[config.mk]
export PLATFORM = ihp-sg13g2
export DESIGN_NAME = if_id_pipe
export DESIGN_NICKNAME = d
export VERILOG_FILES = /design/src/rtl/if_id_pipe.sv
export SDC_FILE = /design/constraint.sdc
export NUM_CORES = 1
export LEC_CHECK = 0
export BUFFER_PORTS_ARGS = -buffer_cell sg13g2_buf_1
export CAP_MARGIN = 20
export CORE_UTILIZATION = 55
export CTS_CLUSTER_SIZE = 6
export DETAILED_ROUTE_END_ITERATION = 8
export PLACE_DENSITY = 0.82
export SLEW_MARGIN = 15
export SYNTH_ARGS = -nofsm -noshare
export SYNTH_HDL_FRONTEND = slang
export SYNTH_SLANG_ARGS = --single-unit
[constraint.sdc]
create_clock -name clk -period 1.2 [get_ports clk]
set_input_delay 0.12 -clock clk [delete_from_list [all_inputs] [get_ports clk]]
set_output_delay 0.12 -clock clk [all_outputs]
set_load 0.02 [all_outputs]
[src/rtl/if_id_pipe.sv]
// if_id_pipe: IF->ID pipeline register with valid/ready fetch handshake,
// decode stall, flush-to-bubble and a one-entry skid buffer.
// Optional performance counters are enabled by defining IF_ID_PERF_EN.
module if_id_pipe #(
  parameter int unsigned         ADDR_W    = 32,
  parameter int unsigned         INSTR_W   = 32,
  parameter logic [INSTR_W-1:0]  NOP_INSTR = '0,
  parameter int unsigned         CNT_W     = 16
) (
  input  logic               clk,
  input  logic               rst,
  input  logic               valid_F,
  output logic               ready_F,
  input  logic [ADDR_W-1:0]  PC_F,
  input  logic [ADDR_W-1:0]  PC_Plus4_F,
  input  logic [INSTR_W-1:0] Instr_F,
  input  logic               stall_D,
  input  logic               flush_D,
  output logic               valid_D,
  output logic [ADDR_W-1:0]  PC_D,
  output logic [ADDR_W-1:0]  PC_Plus4_D,
  output logic [INSTR_W-1:0] Instr_D,
  output logic [CNT_W-1:0]   stall_cnt,
  output logic [CNT_W-1:0]   bubble_cnt
);

  logic               valid_q, valid_d;
  logic [ADDR_W-1:0]  pc_q, pc_d;
  logic [ADDR_W-1:0]  pc4_q, pc4_d;
  logic [INSTR_W-1:0] instr_q, instr_d;
  logic               skid_valid_q, skid_valid_d;
  logic [ADDR_W-1:0]  skid_pc_q, skid_pc_d;
  logic [ADDR_W-1:0]  skid_pc4_q, skid_pc4_d;
  logic [INSTR_W-1:0] skid_instr_q, skid_instr_d;
  logic               fetch_acc;
  logic               bubble_load;

  // ready_F comes straight from the skid flag, so stall/flush never reach it combinationally
  assign ready_F   = !skid_valid_q;
  assign fetch_acc = valid_F && !skid_valid_q;

  // Next-state for the D stage and skid buffer: flush > stall > advance
  always_comb begin
    valid_d      = valid_q;
    pc_d         = pc_q;
    pc4_d        = pc4_q;
    instr_d      = instr_q;
    skid_valid_d = skid_valid_q;
    skid_pc_d    = skid_pc_q;
    skid_pc4_d   = skid_pc4_q;
    skid_instr_d = skid_instr_q;
    bubble_load  = 1'b0;
    if (flush_D) begin
      valid_d      = 1'b0;
      instr_d      = NOP_INSTR;
      skid_valid_d = 1'b0;
      bubble_load  = 1'b1;
    end else if (stall_D) begin
      if (fetch_acc) begin
        skid_valid_d = 1'b1;
        skid_pc_d    = PC_F;
        skid_pc4_d   = PC_Plus4_F;
        skid_instr_d = Instr_F;
      end
    end else if (skid_valid_q) begin
      valid_d      = 1'b1;
      pc_d         = skid_pc_q;
      pc4_d        = skid_pc4_q;
      instr_d      = skid_instr_q;
      skid_valid_d = 1'b0;
    end else if (fetch_acc) begin
      valid_d = 1'b1;
      pc_d    = PC_F;
      pc4_d   = PC_Plus4_F;
      instr_d = Instr_F;
    end else begin
      valid_d     = 1'b0;
      instr_d     = NOP_INSTR;
      bubble_load = 1'b1;
    end
  end

  // D-stage and skid registers with synchronous reset
  always_ff @(posedge clk) begin
    if (rst) begin
      valid_q      <= 1'b0;
      pc_q         <= '0;
      pc4_q        <= '0;
      instr_q      <= NOP_INSTR;
      skid_valid_q <= 1'b0;
      skid_pc_q    <= '0;
      skid_pc4_q   <= '0;
      skid_instr_q <= NOP_INSTR;
    end else begin
      valid_q      <= valid_d;
      pc_q         <= pc_d;
      pc4_q        <= pc4_d;
      instr_q      <= instr_d;
      skid_valid_q <= skid_valid_d;
      skid_pc_q    <= skid_pc_d;
      skid_pc4_q   <= skid_pc4_d;
      skid_instr_q <= skid_instr_d;
    end
  end

  assign valid_D    = valid_q;
  assign PC_D       = pc_q;
  assign PC_Plus4_D = pc4_q;
  assign Instr_D    = instr_q;

`ifdef IF_ID_PERF_EN
  logic [CNT_W-1:0] stall_cnt_q, stall_cnt_d;
  logic [CNT_W-1:0] bubble_cnt_q, bubble_cnt_d;

  // Saturating stall and bubble counters
  always_comb begin
    stall_cnt_d  = stall_cnt_q;
    bubble_cnt_d = bubble_cnt_q;
    if (stall_D && valid_q && !flush_D && (stall_cnt_q != '1))
      stall_cnt_d = stall_cnt_q + CNT_W'(1);
    if (bubble_load && (bubble_cnt_q != '1))
      bubble_cnt_d = bubble_cnt_q + CNT_W'(1);
  end

  // Counter registers
  always_ff @(posedge clk) begin
    if (rst) begin
      stall_cnt_q  <= '0;
      bubble_cnt_q <= '0;
    end else begin
      stall_cnt_q  <= stall_cnt_d;
      bubble_cnt_q <= bubble_cnt_d;
    end
  end

  assign stall_cnt  = stall_cnt_q;
  assign bubble_cnt = bubble_cnt_q;
`else
  logic unused_bubble;
  assign unused_bubble = bubble_load;
  assign stall_cnt     = '0;
  assign bubble_cnt    = '0;
`endif

endmodule

# ---- Word level (Yosys, flattened, before mapping)
# Cells that the tools add are included.
dict set report totals {
  ff_bits 194
  latch_bits 0
  ramBits 0
  rom_bits 0
  in_bits 101
  elab_cells 25
  mem_count 0
}
dict set report op_classes {
  n_addsub 0
  mul 0
  div_mod_pow 0
  magnitude_cmp 0
  n_eq_ne 0
  shift 0
  n_mux 8
  bitwise_logic 2
  reduce_logical 7
}
# cell count
set op_table {}
lappend op_table {{32-bit two-way mux} 6}
lappend op_table {{3-bit AND reduction} 2}
lappend op_table {{3-bit OR reduction} 1}
lappend op_table {{1-bit two-way mux} 2}
lappend op_table {{1-bit inverter} 2}
lappend op_table {{2-bit nonzero test} 1}
lappend op_table {{2-bit OR reduction} 1}
lappend op_table {{1-bit logical AND} 1}
lappend op_table {{1-bit zero test} 1}

# ---- Depth between registers and ports, before layout
dict set report depth {
  depth_word 4
  depth_mapped 7
  ltp_nobuf 3
}

# ---- Worst setup path after synthesis
# Ideal clock, no wire load.
dict set report synth_timing {
  path_kind {register -> register}
  from {register skid_valid_q}
  to {register skid_pc_q[21]}
  arrival_ns 0.745
  required_ns 1.074
  setup_slack_ns 0.329
  stages_incl_launch_ff 8
  path_cell_list {dfrbpq_1 buf_8 nand2b_1 buf_4 buf_16 buf_8 o21ai_1 a21oi_1}
}
dict set report synth_via {
  elab_chain_len 3
}
# item line_no
set synth_lines {}
lappend synth_lines {{start, declared} 31} ;# logic skid_valid_q, skid_valid_d;
lappend synth_lines {{start signal, assigned} 99} ;# skid_valid_q <= skid_valid_d;
lappend synth_lines {{1-bit zero test} 40} ;# assign fetch_acc = valid_F && !skid_valid_q;
lappend synth_lines {{1-bit logical AND} 40}
lappend synth_lines {{3-bit AND reduction (no source line)} -}
lappend synth_lines {{end signal, assigned} 100} ;# skid_pc_q <= skid_pc_d;
lappend synth_lines {{end, declared} 32} ;# logic [ADDR_W-1:0] skid_pc_q, skid_pc_d;
# Every way passes these cells.
# A chain may end at the register's enable or synchronous reset.

# ---- Worst setup path after layout
dict set report layout_timing {
  from {register skid_valid_q}
  to {register skid_pc_q[16]}
}
# The elaborated chain is that of the path after synthesis.

==> impl_metrics.ini <==
[timing]
finalHoldViolCount = 0
rsz0062_at_grt = true
min_period_over_period = 0.960
fanout_violations = 1
fmax_mhz = 868
holdWs_ns = 0.163
worst_pin_slew_ns = 0.222
clock_skew_ns = 0.00741
relSlewSlack = 0.911
finalMaxSlewViolations = 0
period_needed_ns = 1.15
finalSetupViolCount = 0

[outcome]
violations = max-fanout violations
status = finished with violations

[floorplan]
die_h_um = 216
fp.dieW_um = 216
initial_core_util = 0.562
dieArea_mm2 = 0.0468
num_io_pins = 231
core_area_mm2 = 0.0321
num_rows = 47
tap_cells = 0

[placement]
io_buffers = 198
dp_hpwl_um = 31600
place.gp.congestion = 0.550

[detailed_routing]
totalWireLength_um = 42900
vias_per_cell = 5.85
drt_pass1_iterations = 5
wl_per_cell_um = 26.6
drtIter0Drc = 601
route.vias.total = 9444
drc_errors = 0
drt.antenna.violating_nets = 0

[cells_and_area]
area_growth_pct = 33.8
antenna_cells = 0
final_cell_mix = buf_1 (319), tiehi (194), dfrbpq_1 (193)
fin_nets = 1714
drive_above_1_share = 0.0806
final_common_cell = buf_1
fillers = 1344

[logic_synthesis]
netlist_area_mm2 = 0.0181
syn_avg_cell_area_um2 = 18.1
ys_warn_count = 1
synth_top_cell_area_share = 0.526
yosysTopAreaCell = dfrbpq_1
ys_seq_area_frac = 0.526
ys_seq_elements = 194
synth.area.top_cells = dfrbpq_1 (53%), a21oi_1 (8.1%), nor3_1 (7.9%)
synth_cell_types = 24
netlist_instances = 999

[worst_setup_path]
path_class = reg -> reg
required_ns = 1.43
worstPathArrival_ns = 1.38
start_kind = register
worstPathMaxFanout = 8
worstRegToRegCells = 6
worstSetupEndpointType = register

[clock_network]
cts_tree = done
cts_buffer_depth = 3
clock_latency_ns = 0.37
cts-root-buf = buf_8
htreeDepth = 5
cts_buffers = 49
clk_pin_slew_ns = 0.03
cts_sinks = 194

[grt]
grt_pass1_vias = 9675
grt_overflow = 0
grt_pass1_wl_um = 66500
grt_max_degree = 17
antenna_found_initial = 0
grt_use_total = 0.120

[worst_hold_path]
holdPathStages = 4
hp-class = in -> reg

[power]
leakagePower_nw = 678
vdd_drop_max_mv = 16.4
finalPower_mw = 16.6
p_per_area_mw_per_mm2 = 689

[flow_run]
maxCapViolCount = 0
[flip-flops by register name, summed over array words and instances (netlist names)]
signal and count:
Instr_D 32, PC_D 32, PC_Plus4_D 32, skid_instr_q 32
skid_pc4_q 32, skid_pc_q 32, skid_valid_q 1, valid_D 1
[synthesized netlist by cell type]
library cell,n
a21oi_1,161
a221oi_1,32
buf_1,56
buf_16,4
buf_2,31
buf_4,36
buf_8,21
dfrbpq_1,194
inv_1,1
inv_2,1
mux2_1,64
nand2_1,2
nand2b_1,2
nand3_1,96
nor2_1,32
nor2_2,2
nor2b_1,1
nor2b_2,1
nor3_1,158
nor3_2,3
o21ai_1,96
or2_1,3
tiehi,1
tielo,1
[cell type report]
cell class              count  area, um2  area share
clock buffers              49       1500      0.0622
inverters                   2       12.7    0.000525
flip-flops and latches    194       9510       0.393
repair buffers            487       4840       0.200
clock inverters             2       10.9    0.000450
tie cells                 226       1640      0.0679
multi-input cells         653       6660       0.276
[routing by layer]
| layer | up-vias | wire length, um | part of all wire | GRT usage |
|---|---|---|---|---|
| Metal5 | - | 0 | 0 | 0 |
| Metal4 | 0 | 2690 | 0.063 | 0.00961 |
| Metal3 | 358 | 17500 | 0.41 | 0.175 |
| Metal2 | 4325 | 22700 | 0.53 | 0.311 |
| Metal1 | 4761 | - | - | - |
[report_power, final]
group | switching, mW | total [mW] | internal [mW]
Combinational | 0.895 | 1.53 | 0.638
Sequential | 0.0871 | 9.16 | 9.07
Clock | 1.99 | 5.95 | 3.96
[kinds of logic after synthesis]
kind of cell | synth area share
AO/OA/AOI/OAI | 0.155
buffers and inverters | 0.105
flip-flops | 0.526
multiplexers | 0.0643
other | 0.000804
AND/OR/NAND/NOR | 0.149
[stage by stage]
stage                     std cells  setup TNS (ns)  area [um2]  worst slack (ns)   util
after global placement         1462               0       21000            0.0674  0.652
final                          1613               0       24200            0.0475  0.752
after CTS                      1612               0       24100            0.0194  0.749
after global routing           1613          -0.121       24200           -0.0337  0.752
after detailed placement       1463        -0.00411       21000          -0.00352  0.652
after floorplan                1223               0       19700             0.329      -
[path summary, 6_finish.rpt]
| path | start | end | slack, ns |
|---|---|---|---|
| max reg2reg | skid_valid_q | skid_pc_q[16] | 0.05 |
| min | valid_F | PC_D[9] | 0.16 |
| max | skid_valid_q | skid_pc_q[16] | 0.05 |
| min reg2reg | PC_Plus4_D[2] | PC_Plus4_D[2] | 0.29 |
[worst max-delay path, cell delays in order (launching register included)]
cell      delay (ns)
dfrbpq_2        0.19
buf_2           0.10
nor2b_2         0.13
buf_2           0.18
buf_1           0.19
nand3_1         0.12
a21oi_1         0.11
[repair_timing]
action	in CTS	in global routing
endpoints found under the hold margin	117	1
setup buffers	2	0
pin swaps	0	2
hold buffers	96	1
setup endpoints to repair	1	33
gates resized for setup	4	16
Power figures use the tool's default switching activity.
